===== src/rtl/mc_control.sv =====
// Multicycle RV32I control unit: sequences fetch/decode/execute/memory and drives datapath selects.
// Latency: 5 cycles ALU/branch/jump, 7 cycles load/store with zero-wait memory; traps are sticky until reset.
// Backpressure: FETCH2/LD1/ST1 hold until mem_resp, bounded by MEM_TIMEOUT. Optional macro MC_CONTROL_MISALIGN_TRAP_EN.
package rv32i_types;
    typedef enum logic [6:0] {
        op_lui   = 7'b0110111,
        op_auipc = 7'b0010111,
        op_jal   = 7'b1101111,
        op_jalr  = 7'b1100111,
        op_br    = 7'b1100011,
        op_load  = 7'b0000011,
        op_store = 7'b0100011,
        op_imm   = 7'b0010011,
        op_reg   = 7'b0110011,
        op_csr   = 7'b1110011
    } rv32i_opcode;

    typedef enum logic [2:0] {
        beq = 3'b000, bne = 3'b001, blt = 3'b100,
        bge = 3'b101, bltu = 3'b110, bgeu = 3'b111
    } branch_funct3_t;

    typedef enum logic [2:0] {
        lb = 3'b000, lh = 3'b001, lw = 3'b010, lbu = 3'b100, lhu = 3'b101
    } load_funct3_t;

    typedef enum logic [2:0] {
        sb = 3'b000, sh = 3'b001, sw = 3'b010
    } store_funct3_t;

    typedef enum logic [2:0] {
        add = 3'b000, sll = 3'b001, slt = 3'b010, sltu = 3'b011,
        axor = 3'b100, sr = 3'b101, aor = 3'b110, aand = 3'b111
    } arith_funct3_t;

    typedef enum logic [2:0] {
        alu_add = 3'b000, alu_sll = 3'b001, alu_sra = 3'b010, alu_sub = 3'b011,
        alu_xor = 3'b100, alu_srl = 3'b101, alu_or  = 3'b110, alu_and = 3'b111
    } alu_ops;

    typedef enum logic [1:0] {
        pcmux_pc_plus4 = 2'b00, pcmux_alu_out = 2'b01, pcmux_alu_mod2 = 2'b10
    } pcmux_sel_t;

    typedef enum logic {
        a1_rs1_out = 1'b0, a1_pc_out = 1'b1
    } alumux1_sel_t;

    typedef enum logic [2:0] {
        a2_i_imm = 3'd0, a2_u_imm = 3'd1, a2_b_imm = 3'd2,
        a2_s_imm = 3'd3, a2_j_imm = 3'd4, a2_rs2_out = 3'd5
    } alumux2_sel_t;

    typedef enum logic [3:0] {
        rf_alu_out = 4'd0, rf_br_en = 4'd1, rf_u_imm = 4'd2, rf_lw = 4'd3,
        rf_pc_plus4 = 4'd4, rf_lb = 4'd5, rf_lbu = 4'd6, rf_lh = 4'd7, rf_lhu = 4'd8
    } regfilemux_sel_t;

    typedef enum logic {
        mar_pc_out = 1'b0, mar_alu_out = 1'b1
    } marmux_sel_t;

    typedef enum logic {
        cmp_rs2_out = 1'b0, cmp_i_imm = 1'b1
    } cmpmux_sel_t;
endpackage

module mc_control
    import rv32i_types::*;
#(
    parameter int MEM_TIMEOUT = 255,
    parameter int CNT_W       = 32
) (
    input  logic                clk,
    input  logic                rst,
    input  rv32i_opcode         opcode,
    input  logic [2:0]          funct3,
    input  logic [6:0]          funct7,
    input  logic                br_en,
    input  logic [1:0]          addr_lo,
    mc_control_if.master        mem,
    output pcmux_sel_t          pcmux_sel,
    output alumux1_sel_t        alumux1_sel,
    output alumux2_sel_t        alumux2_sel,
    output regfilemux_sel_t     regfilemux_sel,
    output marmux_sel_t         marmux_sel,
    output cmpmux_sel_t         cmpmux_sel,
    output alu_ops              aluop,
    output branch_funct3_t      cmpop,
    output logic                load_pc,
    output logic                load_ir,
    output logic                load_regfile,
    output logic                load_mar,
    output logic                load_mdr,
    output logic                load_data_out,
    output logic                commit,
    output logic [CNT_W-1:0]    retire_cnt,
    output logic                trap,
    output logic [1:0]          trap_cause
);

    typedef enum logic [3:0] {
        S_FETCH1, S_FETCH2, S_FETCH3, S_DECODE, S_EXEC, S_CALC_ADDR,
        S_LD1, S_LD2, S_ST1, S_ST2, S_TRAP
    } state_t;

    localparam int TO_W = (MEM_TIMEOUT > 1) ? $clog2(MEM_TIMEOUT) : 1;
    localparam bit TO_EN = (MEM_TIMEOUT > 0);
    localparam logic [TO_W-1:0] TO_LAST = TO_W'((MEM_TIMEOUT > 0) ? MEM_TIMEOUT - 1 : 0);

    localparam logic [1:0] CAUSE_ILLEGAL  = 2'd0;
    localparam logic [1:0] CAUSE_MISALIGN = 2'd1;
    localparam logic [1:0] CAUSE_TIMEOUT  = 2'd2;

    state_t          state;
    state_t          state_next;
    logic [1:0]      cause_next;
    logic [TO_W-1:0] to_cnt;
    logic [1:0]      off;
    logic            wait_state;
    logic            enter_wait;
    logic            timeout;
    logic            is_store;
    logic            br_f3_ok;
    logic            ld_f3_ok;
    logic            st_f3_ok;
    logic            misalign;
    logic [3:0]      st_mask;
    logic            unused_funct7;

    // Only funct7[5] carries meaning for the supported ALU ops.
    assign unused_funct7 = &{1'b0, funct7[6], funct7[4:0]};

    assign is_store   = (opcode == op_store);
    assign wait_state = (state == S_FETCH2) || (state == S_LD1) || (state == S_ST1);
    assign enter_wait = (state_next != state) &&
                        ((state_next == S_FETCH2) || (state_next == S_LD1) || (state_next == S_ST1));
    // A response on the last allowed cycle still counts as normal progress.
    assign timeout    = TO_EN && wait_state && !mem.mem_resp && (to_cnt == TO_LAST);

    assign br_f3_ok = (funct3 != 3'b010) && (funct3 != 3'b011);
    assign ld_f3_ok = (funct3 == lb) || (funct3 == lh) || (funct3 == lw) ||
                      (funct3 == lbu) || (funct3 == lhu);
    assign st_f3_ok = (funct3 == sb) || (funct3 == sh) || (funct3 == sw);

    // Alignment check on the live ALU address bits while in CALC_ADDR.
`ifdef MC_CONTROL_MISALIGN_TRAP_EN
    always_comb begin
        misalign = 1'b0;
        if (funct3 == 3'b010)
            misalign = (addr_lo != 2'b00);
        else if ((funct3 == lh) || (!is_store && (funct3 == lhu)))
            misalign = addr_lo[0];
    end
`else
    assign misalign = 1'b0;
`endif

    // Store byte lanes from the offset captured in CALC_ADDR; halfwords ignore off[0].
    always_comb begin
        st_mask = 4'b1111;
        case (funct3)
            sb:      st_mask = 4'b0001 << off;
            sh:      st_mask = 4'b0011 << {off[1], 1'b0};
            default: st_mask = 4'b1111;
        endcase
    end

    // State register.
    always_ff @(posedge clk or negedge rst) begin
        if (!rst) state <= S_FETCH1;
        else      state <= state_next;
    end

    // Timeout counter, captured offset, sticky trap cause and retirement counter.
    always_ff @(posedge clk or negedge rst) begin
        if (!rst) begin
            to_cnt     <= '0;
            off        <= 2'b00;
            trap_cause <= CAUSE_ILLEGAL;
            retire_cnt <= '0;
        end else begin
            if (enter_wait)
                to_cnt <= '0;
            else if (wait_state && !mem.mem_resp)
                to_cnt <= to_cnt + TO_W'(1);
            if (state == S_CALC_ADDR)
                off <= addr_lo;
            if ((state != S_TRAP) && (state_next == S_TRAP))
                trap_cause <= cause_next;
            if ((state == S_EXEC) || (state == S_LD2) || (state == S_ST2))
                retire_cnt <= retire_cnt + CNT_W'(1);
        end
    end

    // Next-state logic and the cause recorded on entry to TRAP.
    always_comb begin
        state_next = state;
        cause_next = CAUSE_ILLEGAL;
        case (state)
            S_FETCH1: state_next = S_FETCH2;
            S_FETCH2: begin
                if (mem.mem_resp) state_next = S_FETCH3;
                else if (timeout) begin
                    state_next = S_TRAP;
                    cause_next = CAUSE_TIMEOUT;
                end
            end
            S_FETCH3: state_next = S_DECODE;
            S_DECODE: begin
                case (opcode)
                    op_lui, op_auipc, op_imm, op_reg, op_jal, op_jalr:
                        state_next = S_EXEC;
                    op_br:    state_next = br_f3_ok ? S_EXEC : S_TRAP;
                    op_load:  state_next = ld_f3_ok ? S_CALC_ADDR : S_TRAP;
                    op_store: state_next = st_f3_ok ? S_CALC_ADDR : S_TRAP;
                    default:  state_next = S_TRAP;
                endcase
            end
            S_EXEC: state_next = S_FETCH1;
            S_CALC_ADDR: begin
                if (misalign) begin
                    state_next = S_TRAP;
                    cause_next = CAUSE_MISALIGN;
                end else begin
                    state_next = is_store ? S_ST1 : S_LD1;
                end
            end
            S_LD1, S_ST1: begin
                if (mem.mem_resp) state_next = (state == S_LD1) ? S_LD2 : S_ST2;
                else if (timeout) begin
                    state_next = S_TRAP;
                    cause_next = CAUSE_TIMEOUT;
                end
            end
            S_LD2, S_ST2: state_next = S_FETCH1;
            S_TRAP:       state_next = S_TRAP;
            default:      state_next = S_FETCH1;
        endcase
    end

    // Datapath selects, load strobes and memory requests; all strobes held low during reset.
    always_comb begin
        pcmux_sel           = pcmux_pc_plus4;
        alumux1_sel         = a1_rs1_out;
        alumux2_sel         = a2_i_imm;
        regfilemux_sel      = rf_alu_out;
        marmux_sel          = mar_pc_out;
        cmpmux_sel          = cmp_rs2_out;
        aluop               = alu_ops'(funct3);
        cmpop               = branch_funct3_t'(funct3);
        load_pc             = 1'b0;
        load_ir             = 1'b0;
        load_regfile        = 1'b0;
        load_mar            = 1'b0;
        load_mdr            = 1'b0;
        load_data_out       = 1'b0;
        commit              = 1'b0;
        mem.mem_read        = 1'b0;
        mem.mem_write       = 1'b0;
        mem.mem_byte_enable = 4'b0000;
        trap                = 1'b0;
        if (rst) begin
            case (state)
                S_FETCH1: load_mar = 1'b1;
                S_FETCH2: begin
                    mem.mem_read        = 1'b1;
                    mem.mem_byte_enable = 4'b1111;
                    load_mdr            = 1'b1;
                end
                S_FETCH3: load_ir = 1'b1;
                S_EXEC: begin
                    commit  = 1'b1;
                    load_pc = 1'b1;
                    case (opcode)
                        op_lui: begin
                            load_regfile   = 1'b1;
                            regfilemux_sel = rf_u_imm;
                        end
                        op_auipc: begin
                            load_regfile = 1'b1;
                            alumux1_sel  = a1_pc_out;
                            alumux2_sel  = a2_u_imm;
                            aluop        = alu_add;
                        end
                        op_imm, op_reg: begin
                            load_regfile = 1'b1;
                            if (opcode == op_reg) alumux2_sel = a2_rs2_out;
                            case (funct3)
                                add: if (opcode == op_reg && funct7[5]) aluop = alu_sub;
                                slt: begin
                                    cmpop          = blt;
                                    regfilemux_sel = rf_br_en;
                                    if (opcode == op_imm) cmpmux_sel = cmp_i_imm;
                                end
                                sltu: begin
                                    cmpop          = bltu;
                                    regfilemux_sel = rf_br_en;
                                    if (opcode == op_imm) cmpmux_sel = cmp_i_imm;
                                end
                                sr:      aluop = funct7[5] ? alu_sra : alu_srl;
                                default: ;
                            endcase
                        end
                        op_br: begin
                            alumux1_sel = a1_pc_out;
                            alumux2_sel = a2_b_imm;
                            aluop       = alu_add;
                            pcmux_sel   = br_en ? pcmux_alu_out : pcmux_pc_plus4;
                        end
                        op_jal, op_jalr: begin
                            load_regfile   = 1'b1;
                            regfilemux_sel = rf_pc_plus4;
                            pcmux_sel      = pcmux_alu_mod2;
                            aluop          = alu_add;
                            if (opcode == op_jal) begin
                                alumux1_sel = a1_pc_out;
                                alumux2_sel = a2_j_imm;
                            end
                        end
                        default: ;
                    endcase
                end
                S_CALC_ADDR: begin
                    aluop       = alu_add;
                    alumux2_sel = is_store ? a2_s_imm : a2_i_imm;
                    if (!misalign) begin
                        load_mar      = 1'b1;
                        marmux_sel    = mar_alu_out;
                        load_data_out = is_store;
                    end
                end
                S_LD1: begin
                    mem.mem_read        = 1'b1;
                    mem.mem_byte_enable = 4'b1111;
                    load_mdr            = 1'b1;
                end
                S_LD2: begin
                    commit       = 1'b1;
                    load_pc      = 1'b1;
                    load_regfile = 1'b1;
                    case (funct3)
                        lb:      regfilemux_sel = rf_lb;
                        lh:      regfilemux_sel = rf_lh;
                        lbu:     regfilemux_sel = rf_lbu;
                        lhu:     regfilemux_sel = rf_lhu;
                        default: regfilemux_sel = rf_lw;
                    endcase
                end
                S_ST1: begin
                    mem.mem_write       = 1'b1;
                    mem.mem_byte_enable = st_mask;
                end
                S_ST2: begin
                    commit  = 1'b1;
                    load_pc = 1'b1;
                end
                S_TRAP:  trap = 1'b1;
                default: ;
            endcase
        end
    end

endmodule


===== src/rtl/mc_control_if.sv =====
// Unified memory port between the multicycle controller and memory.
// Latency: none, wires only; the controller holds its request until mem_resp.
// Backpressure: memory stalls the controller by holding mem_resp low.
interface mc_control_if;
    logic       mem_read;
    logic       mem_write;
    logic [3:0] mem_byte_enable;
    logic       mem_resp;

    modport master (
        output mem_read,
        output mem_write,
        output mem_byte_enable,
        input  mem_resp
    );

    modport slave (
        input  mem_read,
        input  mem_write,
        input  mem_byte_enable,
        output mem_resp
    );
endinterface


===== src/flat_wrapper.sv =====
// flat-port wrapper written by rule: the top's interface ports become plain ports
module mc_control_flat import rv32i_types::*;
#(
    parameter int MEM_TIMEOUT = 255,
    parameter int CNT_W       = 32
)
  (clk, rst, opcode, funct3, funct7, br_en, addr_lo, pcmux_sel, alumux1_sel, alumux2_sel, regfilemux_sel, marmux_sel, cmpmux_sel, aluop, cmpop, load_pc, load_ir, load_regfile, load_mar, load_mdr, load_data_out, commit, retire_cnt, trap, trap_cause, mem_mem_read, mem_mem_write, mem_mem_byte_enable, mem_mem_resp);
  mc_control_if mem_i ();
  input  logic clk;
  input  logic rst;
  input  rv32i_opcode opcode;
  input  logic [2:0] funct3;
  input  logic [6:0] funct7;
  input  logic br_en;
  input  logic [1:0] addr_lo;
  output pcmux_sel_t pcmux_sel;
  output alumux1_sel_t alumux1_sel;
  output alumux2_sel_t alumux2_sel;
  output regfilemux_sel_t regfilemux_sel;
  output marmux_sel_t marmux_sel;
  output cmpmux_sel_t cmpmux_sel;
  output alu_ops aluop;
  output branch_funct3_t cmpop;
  output logic load_pc;
  output logic load_ir;
  output logic load_regfile;
  output logic load_mar;
  output logic load_mdr;
  output logic load_data_out;
  output logic commit;
  output logic [CNT_W-1:0] retire_cnt;
  output logic trap;
  output logic [1:0] trap_cause;
  output wire logic [$bits(mem_i.mem_read)-1:0] mem_mem_read;
  output wire logic [$bits(mem_i.mem_write)-1:0] mem_mem_write;
  output wire logic [$bits(mem_i.mem_byte_enable)-1:0] mem_mem_byte_enable;
  input wire logic [$bits(mem_i.mem_resp)-1:0] mem_mem_resp;
  assign mem_mem_read = mem_i.mem_read;
  assign mem_mem_write = mem_i.mem_write;
  assign mem_mem_byte_enable = mem_i.mem_byte_enable;
  assign mem_i.mem_resp = mem_mem_resp;
  mc_control #(.MEM_TIMEOUT(MEM_TIMEOUT), .CNT_W(CNT_W)) u_core (.clk(clk), .rst(rst), .opcode(opcode), .funct3(funct3), .funct7(funct7), .br_en(br_en), .addr_lo(addr_lo), .mem(mem_i), .pcmux_sel(pcmux_sel), .alumux1_sel(alumux1_sel), .alumux2_sel(alumux2_sel), .regfilemux_sel(regfilemux_sel), .marmux_sel(marmux_sel), .cmpmux_sel(cmpmux_sel), .aluop(aluop), .cmpop(cmpop), .load_pc(load_pc), .load_ir(load_ir), .load_regfile(load_regfile), .load_mar(load_mar), .load_mdr(load_mdr), .load_data_out(load_data_out), .commit(commit), .retire_cnt(retire_cnt), .trap(trap), .trap_cause(trap_cause));
endmodule

===== config.mk =====
export PLATFORM = asap7
export DESIGN_NAME = mc_control_flat
export DESIGN_NICKNAME = d
export VERILOG_FILES = /design/src/rtl/mc_control.sv /design/src/rtl/mc_control_if.sv /design/src/flat_wrapper.sv
export SDC_FILE = /design/constraint.sdc
export NUM_CORES = 1
export LEC_CHECK = 0
export ABC_AREA = 0
export BUFFER_PORTS_ARGS = -buffer_cell BUFx3_ASAP7_75t_R
export CORE_AREA = 1.5 1.5 11.3 11.5
export CORNER = BC
export CTS_CLUSTER_SIZE = 24
export DETAILED_ROUTE_END_ITERATION = 8
export DIE_AREA = 0 0 12.8 13
export PLACE_DENSITY = 0.76
export RECOVER_POWER = 50
export SLEW_MARGIN = 20
export SYNTH_ARGS = -nofsm -noshare
export SYNTH_HDL_FRONTEND = slang
export SYNTH_SLANG_ARGS = --single-unit

===== constraint.sdc =====
# times in ps, capacitances in fF
create_clock -name clk -period 230 [get_ports clk]
set_input_delay 46 -clock clk [delete_from_list [all_inputs] [get_ports clk]]
set_output_delay 46 -clock clk [all_outputs]
set_load 1 [all_outputs]

[After elaboration in Yosys (flattened, before gate mapping)]
Cells that the tools add are included.
W data, S select, Z words.
Word-level totals
  output and inout port bits: 66
  register bits after elaboration: 48
Cells by class
  add/subtract/negate cells: 2
  reductions and logical operators: 31
  shift-type cells: 2
  equal/unequal tests: 33
  mux-type cells: 71
Operator list (number)
  $mux W4: 10
  $add A32 B1 Y32 const B: 1
  $pmux W4 S4: 2
  $pmux W3 S2: 5
  $mux W1: 28
  $pmux W4 S7: 1
  $mux W3: 9
  $pmux W4 S2: 3
  $eq A7 B6 Y1 const B: 3
  $eq A7 B7 Y1 const B: 3
  $eq A4 B3 Y1 const B: 5
  $eq A4 B4 Y1 const B: 5
  $mux W8: 2
  $eq A7 B5 Y1 const B: 2
  $reduce_or A2 Y1: 7
  $mux W2: 6
  $pmux W3 S4: 1
  $pmux W4 S3: 1
  $logic_or A1 B1 Y1: 10
  $add A8 B1 Y8 const B: 1
  $eq A4 B1 Y1 const B: 2
  $eq A4 B2 Y1 const B: 2
  $eq A8 B8 Y1 const B: 1
  $eq A7 B2 Y1 const B: 1
  18 further kinds: 28

[Logic depth before layout (Yosys ltp)]
Gate-level depths: netlist of run 1.
  depth in word-level cells: 13
  depth in mapped cells: 9
  gate-level depth less buffers: 6

[Worst setup path after synthesis of run 1]
No wires, ideal clock.
  path kind: register to output
  start: register u_core.state[3]
  end: output port cmpop[0]
  slack: -14.9 ps
  data required time: 184.0 ps
  arrival time: 198.9 ps
  stages on the path, launching flop included: 8
  cells stage by stage: DFFASRHQNx1 BUFx3 AND2x2 AND4x1 BUFx2 NAND2x1 OR3x1 AND2x2
Between the ends
  longest elaborated chain between the ends: 3
RTL lines
  start, declared: line mc_control.sv:115  | state_t state;
  start signal, assigned: line mc_control.sv:172  | else state <= state_next;
  $eq A4 B3 Y1: line mc_control.sv:264  | case (state)
  $mux W3: line mc_control.sv:264
  $mux W3: line mc_control.sv:263  | if (rst) begin
  end, declared: line flat_wrapper.sv:23  | output branch_funct3_t cmpop;
Every way passes these cells.

[Worst setup path in the final report of run 1]
  start: register u_core.state[3]
  end: output port regfilemux_sel[1]
Between the ends
  longest elaborated chain between the ends: 3
  elaborated cells on any way between the ends: 4
  those cells by class: eq/ne (2); mux (2)
RTL lines
  $eq A4 B3 Y1: line mc_control.sv:264
  $pmux W4 S2 *: line mc_control.sv:264
  $mux W4 *: line mc_control.sv:263
  end, declared: line flat_wrapper.sv:19  | output regfilemux_sel_t regfilemux_sel;
Every way passes the cells marked *; elsewhere a longest branch is shown, timed or not.

==> out/metrics.csv, run 1 <==
stage,metric,value,unit
outcome,outcome,"finished, violations left",
outcome,violations,setup timing,
detailed_routing,m2_length,361,um
detailed_routing,routed_wl,1058,um
detailed_routing,vias,3876,
detailed_routing,drc_errors,0,
setup_path,cp-start-kind,flip-flop,
setup_path,worstPathRequired,184,ps
detailed_routing,wl_m4,95,um
setup_path,cp-end-kind,output pin,
power,p_leak,42.23,nW
floorplan,die_height,13,um
power,power_density,16460,nW/um^2
timing,hold_viol,0,
power,p_comb_share,58.4,%
synth,synth_area,45.42,sq um
floorplan,ios,89,
floorplan,fp.dieArea,166.4,sq um
cells_and_area,nets,548,
global_route,grtUsageTotal,7.576,%
cells_and_area,design_area,63.98,sq um
timing,setup_viol,68,
synth,syn_inst,342,
detailed_routing,wl_per_cell,1.769,um
clock_tree,htreeDepth,2,
setup_path,cp_cell_sequence,"BUFx6f, AND2x4, AND4x2, BUFx4f, AND4x1, AO21x1, BUFx3",
power,pwr-share-clk,15.3,%
synth,syn-mean-instance-area,0.1328,sq um
clock_tree,insertion_delay,43,ps
place,place_congestion,0.5662,
timing,fmax,3778,MHz
timing,min_period,264.7,ps
power,internal_power,0.6507,mW
power,switching_share,38.22,%
synth,yosysWarnings,1,
cells_and_area,area_delta_synth_final,40.87,%
setup_path,arrival,219,ps
power,peakVddDrop,0.007047,V
cells_and_area,diodes,0,
hold_path,hold_path_class,in -> async,
run,drv_cap,0,
detailed_routing,dr.pass1.iters,4,
timing,finalClockSkew,5.360,ps
power,p_total,1.053,mW
global_route,overflow,0,
detailed_routing,viasPerCell,6.482,
timing,slew-limit-headroom,51.95,%
clock_tree,clockBufferDepth,2,
synth,synth-seq-area-share,39.23,%
clock_tree,ctsHoldBuffers,0,
global_route,grt_max_degree,48,
place,place_hpwl,767.8,um
synth,synth_cell_types,32,
floorplan,rows,36,
setup_path,critical_path_class,reg -> out,
place,detailed_place.area,57.98,sq um
floorplan,initial_core_util,47.81,%
timing,rsz0062_at_grt,yes,
clock_tree,cts_tree,done,
detailed_routing,drt_iter0_markers,76,
detailed_routing,antenna_left,0,
cells_and_area,final_layout_size_suffix_gt1_share,45.25,%
clock_tree,clock_sinks,47,
setup_path,ff2ff_setup_slack,-26,ps
global_route,grt_pass1_wl,1679,um
setup_path,slowest_delay,50,ps
global_route,grt_pass1_vias,3555,
timing,worst_slew_pin_slew,153.8,ps
synth,synth-seq-cells,47,
timing,slew_violations,0,
clock_tree,numCtsBuffers,5,
clock_tree,clkTransAtPathRegs,33,ps
timing,fin_crit_sh,115.1,%
setup_path,critPathTopFamily,simple AND/OR/NAND/NOR gates,
setup_path,path_max_fanout,6,
floorplan,dieWidth,12.80,um
floorplan,core_area,95.00,sq um
timing,timing.final.ws_setup,-34.69,ps
setup_path,crit_slowest_cell,DFFASRHQNx1,
timing,fin_tns_setup,-1194,ps
cells_and_area,fillers,480,
detailed_routing,wl_m3,557,um
power,seqPwrFrac,26.3,%
place,io_buffers,81,
clock_tree,clockRootBuffer,BUFx2,
power,power_switching,0.4025,mW
setup_path,crit_buf_inv,3,
## cell families after synthesis
kind of cell,share of synthesized area (%)
AND/OR/NAND/NOR,27.99
AO/OA/AOI/OAI,11.91
other,0.1926
XOR/XNOR,12.13
flip-flops,39.23
buffers and inverters,8.539
## repair_timing
item	4_1_cts	5_1_grt
pin swaps	33	21
resized for setup	34	16
setup buffers	24	11
endpoints found under the setup margin	35	57
gates cloned	2	1
## metal layers
layer	share of wire, %	GRT usage [%]	up-vias
M1	-	-	1467
M2	34	16.99	2096
M3	53	15.70	248
M4	9.0	1.882	65
M5	4.2	2.214	0
M6	0	0	0
M7	0	0	-
## power groups by stage
| stage | Sequential [mW] | Clock (mW) | Combinational (mW) |
|---|---|---|---|
| 6_report | 0.277 | 0.161 | 0.615 |
| 5_1_grt | 0.280 | 0.170 | 0.636 |
| 4_1_cts | 0.276 | 0.162 | 0.568 |
| 3_5_place_dp | 0.291 | 0 | 0.444 |
| 3_3_place_gp | 0.290 | 0 | 0.442 |
| 2_1_floorplan | 0.282 | 0 | 0.320 |
## synthesized netlist by cell type
master	instances	area, sq um
AO221x1	1	0.1458
AO21x1	28	2.449
AO32x1	4	0.4666
INVx1	50	2.187
AND3x1	19	1.662
TIELOx1	1	0.04374
BUFx4f	1	0.1166
OR2x2	4	0.3499
AND5x1	4	0.4666
AND4x1	8	0.8165
NOR3x1	1	0.1604
NAND3x1	1	0.1604
OA211x2	1	0.1166
BUFx3	2	0.1750
XOR2x2	4	0.6415
XNOR2x1	4	0.6998
OA21x2	7	0.7144
BUFx6f	2	0.2916
OR4x1	19	1.939
OR3x1	26	2.274
AOI21x1	1	0.1166
OAI21x1	12	1.400
BUFx2	14	1.021
OR3x2	1	0.1021
DFFASRHQNx1	47	17.82
TIEHIx1	1	0.04374
OR5x1	8	0.9331
XNOR2x2	26	4.170
NOR2x1	9	0.7873
NAND2x1	11	0.9623
AND2x2	24	2.100
INVx4	1	0.08748
## final timing paths
path | cells past startpoint | to | startpoint
worst min-delay path | 2 | u_core.to_cnt[7] | rst
worst max-delay path | 7 | regfilemux_sel[1] | u_core.state[3]
worst min register to register | 1 | u_core.trap_cause[1] | u_core.trap_cause[1]
min in group clk | 3 | u_core.off[0] | addr_lo[0]
max in group asynchronous | 2 | u_core.retire_cnt[12] | rst
worst max register to register | 10 | u_core.to_cnt[4] | u_core.state[3]
## sequential cells by signal (all words and copies together), names as in the netlist
register / count
u_core.state: 4
u_core.retire_cnt: 32
u_core.off: 2
u_core.trap_cause: 1
u_core.to_cnt: 8
## area by class of cell
cell class / instances / area (sq um) / share of cell area (%)
Tie cell: 48 / 2.100 / 3.282
Sequential cell: 47 / 17.82 / 27.85
Clock inverter: 2 / 0.1750 / 0.2735
Inverter: 51 / 2.318 / 3.624
Timing Repair Buffer: 149 / 14.30 / 22.36
Multi-Input combinational cell: 223 / 24.63 / 38.49
Tap cell: 72 / 2.100 / 3.282
Clock buffer: 6 / 0.5395 / 0.8432
## placed cells by master (no fill, tap or decap), types with 7 or more instances in the layout
cell / Yosys / final
BUFx3: 2 / 123
INVx1: 50 / 48
DFFASRHQNx1: 47 / 47
TIEHIx1: 1 / 47
OR3x1: 26 / 26
XNOR2x2: 26 / 26
AO21x1: 28 / 24
BUFx6f: 2 / 22
AND2x2: 24 / 20
OR4x1: 19 / 19
AND3x1: 19 / 16
OAI21x1: 12 / 12
NAND2x1: 11 / 10
NOR2x1: 9 / 8
OR5x1: 8 / 8
BUFx2: 14 / 8
AND4x1: 8 / 7
OA21x2: 7 / 7
## through the flow
step                worst slack (ps)  hold slack [ps]  instances  util (%)
global placement              -1.400            40.04        552     61.03
finish                        -34.69            9.486        598     67.34
global route                  -41.16            7.772        598     67.34
detailed placement            -1.861            39.58        552     61.03
CTS                           -35.01            6.509        586     65.45
floorplan                     -4.672            29.10        388         -
No activity file was read; power rests on OpenSTA's default activity.
==> inputs of run 2 (changes only) <==
--- a/config.mk
+++ b/config.mk
@@ -7,11 +7,11 @@
 export LEC_CHECK = 0
 export ABC_AREA = 0
 export BUFFER_PORTS_ARGS = -buffer_cell BUFx3_ASAP7_75t_R
-export CORE_AREA = 1.5 1.5 11.3 11.5
+export CORE_AREA = 1.5 1.5 12.4 10.5
 export CORNER = BC
 export CTS_CLUSTER_SIZE = 24
 export DETAILED_ROUTE_END_ITERATION = 8
-export DIE_AREA = 0 0 12.8 13
+export DIE_AREA = 0 0 13.9 12
 export PLACE_DENSITY = 0.76
 export RECOVER_POWER = 50
 export SLEW_MARGIN = 20
==> run 2 against run 1 <==
Compared with the run above:
- the flow still finishes with violations (setup timing)
- critical path type unchanged
- largest power group unchanged
- die area up 0.24%
- core utilization up 0.43 points
- sequential share of layout area up 0.19 points
- highest routed layer unchanged
- non-clock buffer count down 3
- sequential cell count unchanged
- clock skew down 2.0 ps
==> out/metrics.csv, run 2 (synthesis results as in run 1) <==
stage,metric,value,unit,change
outcome,outcome,"finished, violations left",,
outcome,violations,setup timing,,
timing,hold_viol,0,,unchanged
clock_tree,numCtsBuffers,5,,unchanged
floorplan,dieWidth,13.90,um,+8.6%
clock_tree,clock_sinks,47,,unchanged
place,place_congestion,0.5518,,-2.5%
global_route,grt_max_degree,30,,-38%
cells_and_area,design_area,63.55,sq um,-0.66%
floorplan,initial_core_util,48.43,%,+0.62 points
power,p_comb_share,57.9,%,-0.5 points
global_route,grt_pass1_vias,3612,,+1.6%
power,pwr-share-clk,17.5,%,+2.2 points
timing,finalClockSkew,3.320,ps,-2.039 ps
setup_path,crit_end,load_pc,,
power,peakVddDrop,0.008863,V,+26%
power,internal_power,0.7278,mW,+12%
global_route,grt_pass1_wl,1723,um,+2.6%
power,power_density,17840,nW/um^2,+8.4%
hold_path,hold_path_class,in -> async,,
power,seqPwrFrac,24.7,%,-1.6 points
detailed_routing,antenna_left,0,,unchanged
detailed_routing,dr.pass1.iters,3,,-1
run,drv_cap,0,,unchanged
clock_tree,clockRootBuffer,BUFx4,,
setup_path,path_max_fanout,3,,-3
cells_and_area,final_layout_size_suffix_gt1_share,44.64,%,-0.61 points
place,detailed_place.area,58.28,sq um,+0.50%
setup_path,reg2reg_to,u_core.retire_cnt[16],,
clock_tree,ctsHoldBuffers,0,,unchanged
setup_path,arrival,216,ps,-3 ps
place,place_hpwl,834,um,+8.6%
power,power_switching,0.4061,mW,+0.88%
timing,timing.final.ws_setup,-32.17,ps,+2.519 ps
timing,slew-limit-headroom,71.00,%,+19 points
floorplan,core_area,93.78,sq um,-1.3%
timing,fin_crit_sh,114.0,%,-1.1 points
setup_path,cp-start-kind,flip-flop,,
timing,min_period,262.2,ps,-2.519 ps
timing,setup_viol,48,,-29%
timing,rsz0062_at_grt,yes,,
cells_and_area,largestRegisters,"u_core.retire_cnt: 32 flops, u_core.to_cnt: 8 flops, u_core.state: 4 flops",,
cells_and_area,final_common_cell,BUFx3,,
setup_path,r2r-start,u_core.state[0],,
detailed_routing,viasPerCell,6.724,,+3.7%
cells_and_area,area_delta_synth_final,39.93,%,
cells_and_area,largest_reg_flops,32,,unchanged
floorplan,fp.dieArea,166.8,sq um,+0.24%
clock_tree,insertion_delay,43,ps,about the same
clock_tree,clkTransAtPathRegs,19,ps,-14 ps
timing,fmax,3814,MHz,+0.96%
setup_path,ff2ff_setup_slack,-12,ps,+14 ps
floorplan,ios,89,,unchanged
cells_and_area,diodes,0,,unchanged
power,switching_share,35.81,%,-2.4 points
detailed_routing,drt_iter0_markers,94,,+24%
detailed_routing,routed_wl,1114,um,+5.3%
clock_tree,htreeDepth,2,,unchanged
global_route,overflow,0,,unchanged
clock_tree,cts_tree,done,,
cells_and_area,max_flop_register,u_core.retire_cnt,,
cells_and_area,final_cell_mix,"BUFx3 (120), INVx1 (49), DFFASRHQNx1 (47), TIEHIx1 (47)",,
timing,slew_violations,0,,unchanged
power,p_leak,41.14,nW,-2.6%
floorplan,die_height,12,um,-7.7%
floorplan,rows,32,,-11%
place,io_buffers,81,,unchanged
global_route,grtUsageTotal,7.630,%,+0.054 points
cells_and_area,fillers,487,,+1.5%
setup_path,critical_path_class,reg -> out,,
setup_path,timing.critical_path.from,u_core.state[0],,
detailed_routing,vias,3940,,+1.7%
clock_tree,clockBufferDepth,2,,unchanged
timing,worst_slew_pin_slew,92.81,ps,-60.97 ps
cells_and_area,nets,545,,-0.55%
timing,hold-worst-slack,15.48,ps,+5.994 ps
setup_path,cp-end-kind,output pin,,
detailed_routing,drc_errors,0,,unchanged
setup_path,worstPathRequired,184,ps,about the same
detailed_routing,wl_per_cell,1.901,um,+7.4%
setup_path,ff2ff_path_depth,9,,-1
## run 2: critical path, cell delays in order, from the launching register on
cell and delay [ps]:
DFFASRHQNx1 48, BUFx3 20, BUFx6f 14, OR3x1 20, AO21x2 20, BUFx6f 14
NAND2x2 9, AND2x4 16, BUFx6f 12
## run 2: per-layer routing
| layer | vias up | wire (um) | share of wire [%] | track usage, % |
|---|---|---|---|---|
| M2 | 2127 | 395 | 35 | 16.92 |
| M5 | 0 | 42 | 3.8 | 1.962 |
| M1 | 1462 | - | - | - |
| M7 | - | 0 | 0 | 0 |
| M6 | 0 | 0 | 0 | 0 |
| M3 | 282 | 562 | 50 | 15.96 |
| M4 | 69 | 113 | 10 | 2.159 |
## run 2: metrics by stage
step	util, %	setup slack, ps	TNS (ps)	instances	total power [mW]
3_5_place_dp	62.14	-3.739	-7.380	552	0.7601
3_3_place_gp	62.14	-2.170	-3.025	552	0.7535
2_1_floorplan	-	-4.672	-4.672	388	0.6023
4_1_cts	66.45	-32.88	-681.7	579	1.086
5_1_grt	67.77	-37.18	-995.7	586	1.166
6_report	67.77	-32.17	-755.8	586	1.134
## run 2: area by class of cell
cell class	count	area (sq um)	share of cell area (%)
Timing Repair Buffer	146	14.00	22.02
Tap cell	64	1.866	2.936
Inverter	51	2.318	3.648
Clock buffer	7	0.9185	1.445
Tie cell	48	2.100	3.304
Multi-Input combinational cell	223	24.54	38.61
Sequential cell	47	17.82	28.03
## run 2: worst min-delay path by stage
stage / start / endpoint / cells after the start / slack (ps)
finish: rst / u_core.state[2] / 2 / 15
global route: rst / u_core.state[2] / 2 / 15
CTS: rst / u_core.state[2] / 2 / 9
detailed placement: u_core.trap_cause[1] / u_core.trap_cause[1] / 1 / 38
global placement: u_core.trap_cause[1] / u_core.trap_cause[1] / 1 / 38
floorplan: rst / u_core.off[0] / 0 / 29
## run 2: power by group through the flow
stage	combinational (mW)	clock (mW)	sequential, mW
final	0.656	0.198	0.280
after global routing	0.677	0.206	0.282
after CTS	0.604	0.200	0.283
after detailed placement	0.469	0	0.291
after global placement	0.463	0	0.290
after floorplan	0.320	0	0.282
## run 2: timing repair
| action | in CTS | in global routing |
|---|---|---|
| setup endpoints to repair | 32 | 52 |
| pin swaps | 28 | 16 |
| setup buffers | 20 | 8 |
| gates resized for setup | 30 | 21 |
| cloned | 0 | 1 |
==> inputs of run 3 (changes only) <==
--- a/config.mk
+++ b/config.mk
@@ -7,11 +7,13 @@
 export LEC_CHECK = 0
 export ABC_AREA = 0
 export BUFFER_PORTS_ARGS = -buffer_cell BUFx3_ASAP7_75t_R
-export CORE_AREA = 1.5 1.5 12.4 10.5
+export CELL_PAD_IN_SITES_DETAIL_PLACEMENT = 0
+export CELL_PAD_IN_SITES_GLOBAL_PLACEMENT = 1
+export CORE_AREA = 1.5 1.5 13.9 11.6
 export CORNER = BC
 export CTS_CLUSTER_SIZE = 24
 export DETAILED_ROUTE_END_ITERATION = 8
-export DIE_AREA = 0 0 13.9 12
+export DIE_AREA = 0 0 15.4 13.1
 export PLACE_DENSITY = 0.76
 export RECOVER_POWER = 50
 export SLEW_MARGIN = 20
==> run 3 against run 2 <==
Compared with the run above:
- critical endpoint is now cmpop[0]
- critical path depth down 1
- routed wire length down 5.1%
- largest cell class unchanged
- die area up 21%
- power down 15%
- the run still ends with setup timing unresolved
- sequential share of layout area up 1.1 points
- register-to-register slack better by 2 ps
- global-route usage down 1.4 points
- maximum frequency up 0.37%
- worst hold slack better by 3.6 ps
- non-clock buffer count down 15
- clock-buffer cell count down 1
- core utilization down 17 points
==> out/metrics.csv, run 3 (synthesis results as in run 1) <==
stage,metric,value,unit,change
cells_and_area,diodes,0,,unchanged
clock_tree,ctsHoldBuffers,0,,unchanged
timing,slew-limit-headroom,73.48,%,+2.5 points
cells_and_area,fillers,649,,+33%
clock_tree,clkTransAtPathRegs,18,ps,about the same
cells_and_area,area_delta_synth_final,34.80,%,
setup_path,path_max_fanout,4,,+1
timing,fmax,3828,MHz,+0.37%
power,power_density,15780,nW/um^2,-12%
cells_and_area,final_common_cell,BUFx3,,
floorplan,dieWidth,15.40,um,+11%
setup_path,slowest_delay,47,ps,about the same
detailed_routing,drt_iter0_markers,69,,-27%
detailed_routing,wl_per_cell,1.829,um,-3.8%
place,place_congestion,0.5356,,-2.9%
detailed_routing,antenna_left,0,,unchanged
clock_tree,clockRootBuffer,BUFx4,,
power,peakVddDrop,0.004568,V,-48%
cells_and_area,instances_no_fill,578,,-1.4%
floorplan,initial_core_util,37.79,%,-11 points
clock_tree,cts_tree,done,,
detailed_routing,vias,3787,,-3.9%
setup_path,cp-start-kind,flip-flop,,
floorplan,fp.dieArea,201.7,sq um,+21%
detailed_routing,drc_errors,0,,unchanged
clock_tree,numCtsBuffers,5,,unchanged
power,p_leak,38.81,nW,-5.7%
cells_and_area,design_area,61.22,sq um,-3.7%
setup_path,cp_cell_sequence,"INVx2, AND2x4, AND4x2, NAND2x1, OR3x1, AND2x2, BUFx3",,
timing,timing.final.ws_setup,-31.20,ps,+0.9682 ps
cells_and_area,final_layout_size_suffix_gt1_share,42.69,%,-1.9 points
run,drv_cap,0,,unchanged
setup_path,crit_slowest_cell,DFFASRHQNx1,,
cells_and_area,final_cell_mix,"BUFx3 (119), INVx1 (49), DFFASRHQNx1 (47), TIEHIx1 (47)",,
global_route,grt_max_degree,49,,+63%
detailed_routing,viasPerCell,6.552,,-2.6%
clock_tree,htreeDepth,2,,unchanged
place,dp.cells,555,,+0.54%
setup_path,cp-end-kind,output pin,,
clock_tree,clockBufferDepth,2,,unchanged
timing,setup_viol,39,,-19%
detailed_routing,m2_length,422,um,+6.8%
floorplan,die_height,13.10,um,+9.2%
detailed_routing,routed_wl,1057,um,-5.1%
global_route,grt_pass1_vias,3535,,-2.1%
place,dp_slack,-3.314,ps,+0.4246 ps
cells_and_area,max_flop_register,u_core.retire_cnt,,
detailed_routing,dr.pass1.iters,4,,+1
timing,min_period,261.2,ps,-0.9682 ps
place,detailed_place.area,58.25,sq um,about the same
cells_and_area,nets,530,,-2.8%
hold_path,hold_path_class,in -> async,,
timing,slew_violations,0,,unchanged
timing,fin_crit_sh,113.6,%,-0.42 points
detailed_routing,wl_m4,72,um,-36%
outcome,violations,setup timing,,
setup_path,worstPathRequired,184,ps,about the same
cells_and_area,largestRegisters,"u_core.retire_cnt: 32 flops, u_core.to_cnt: 8 flops, u_core.state: 4 flops",,
timing,finalClockSkew,2.348,ps,-0.9724 ps
cells_and_area,largest_reg_flops,32,,unchanged
timing,rsz0062_at_grt,yes,,
setup_path,critical_path_class,reg -> out,,
outcome,outcome,"finished, violations left",,
floorplan,ios,89,,unchanged
timing,worst_slew_pin_slew,84.87,ps,-7.936 ps
power,p_total,0.9659,mW,-15%
floorplan,rows,36,,+13%
floorplan,core_area,120.2,sq um,+28%
clock_tree,insertion_delay,43,ps,about the same
detailed_routing,wl_m3,524,um,-6.8%
place,io_buffers,81,,unchanged
global_route,grtUsageTotal,6.203,%,-1.4 points
global_route,overflow,0,,unchanged
global_route,grt_pass1_wl,1657,um,-3.8%
timing,hold_viol,0,,unchanged
clock_tree,clock_sinks,47,,unchanged
place,place_hpwl,822.6,um,-1.4%
setup_path,arrival,215,ps,about the same
-- run 3: changes by cell type in the layout (fill, tap and decap cells not counted), moves of 3 or more --
cell,previous run,this run
BUFx2,4,1
AND3x2,0,3
AND3x4,3,0
BUFx6f,22,12
-- run 3: layout make-up --
type / instances / area (sq um) / area share [%]
sequential: 47 / 17.82 / 29.10
tap: 72 / 2.100 / 3.429
clock buffer: 6 / 0.5832 / 0.9526
tie: 48 / 2.100 / 3.429
timing repair buffer: 131 / 12.16 / 19.86
inverter: 51 / 2.289 / 3.739
multi-input combinational: 223 / 24.17 / 39.49
-- run 3: what timing repair did --
item,4_1_cts,5_1_grt
setup endpoints to repair,36,49
gates resized for setup,19,8
pin swaps,18,12
cloned,0,1
setup buffers,11,6
-- run 3: stage by stage --
step	TNS, ps	hold slack [ps]	util, %
after CTS	-653.1	21.50	50.38
final	-622.6	19.09	50.93
after detailed placement	-5.008	38.41	48.46
after global routing	-887.6	19.31	50.93
after floorplan	-4.672	29.10	-
after global placement	-5.162	38.44	48.46
-- run 3: path summary, 6_finish.rpt --
check | startpoint | end | slack [ps] | depth (start not counted)
setup / recovery | u_core.state[2] | cmpop[0] | -31 | 7
setup reg to reg | u_core.state[0] | u_core.to_cnt[2] | -9 | 10
hold / removal | rst | u_core.off[0] | 19 | 2
max in group asynchronous | rst | u_core.retire_cnt[0] | 179 | 2
min in group clk | addr_lo[1] | u_core.off[1] | 22 | 3
hold reg to reg | u_core.trap_cause[1] | u_core.trap_cause[1] | 39 | 1
-- run 3: metal layers --
metal / share of wire, % / track usage, %
M7: 0 / 0
M6: 0 / 0
M5: 3.6 / 1.601
M4: 6.8 / 1.833
M3: 50 / 12.53
M2: 40 / 14.20
-- run 3: worst max-delay path, delay by kind of cell (launching register included) --
kind / cells / cell delay (ps)
AND/OR/NAND/NOR: 5 / 99
flip-flops: 1 / 47
buffers and inverters: 2 / 26
-- run 3: power breakdown --
part | total [mW] | internal (mW) | switching, mW
logic | 0.537 | 0.301 | 0.236
registers | 0.280 | 0.242 | 0.0382
clock network | 0.149 | 0.0582 | 0.0905
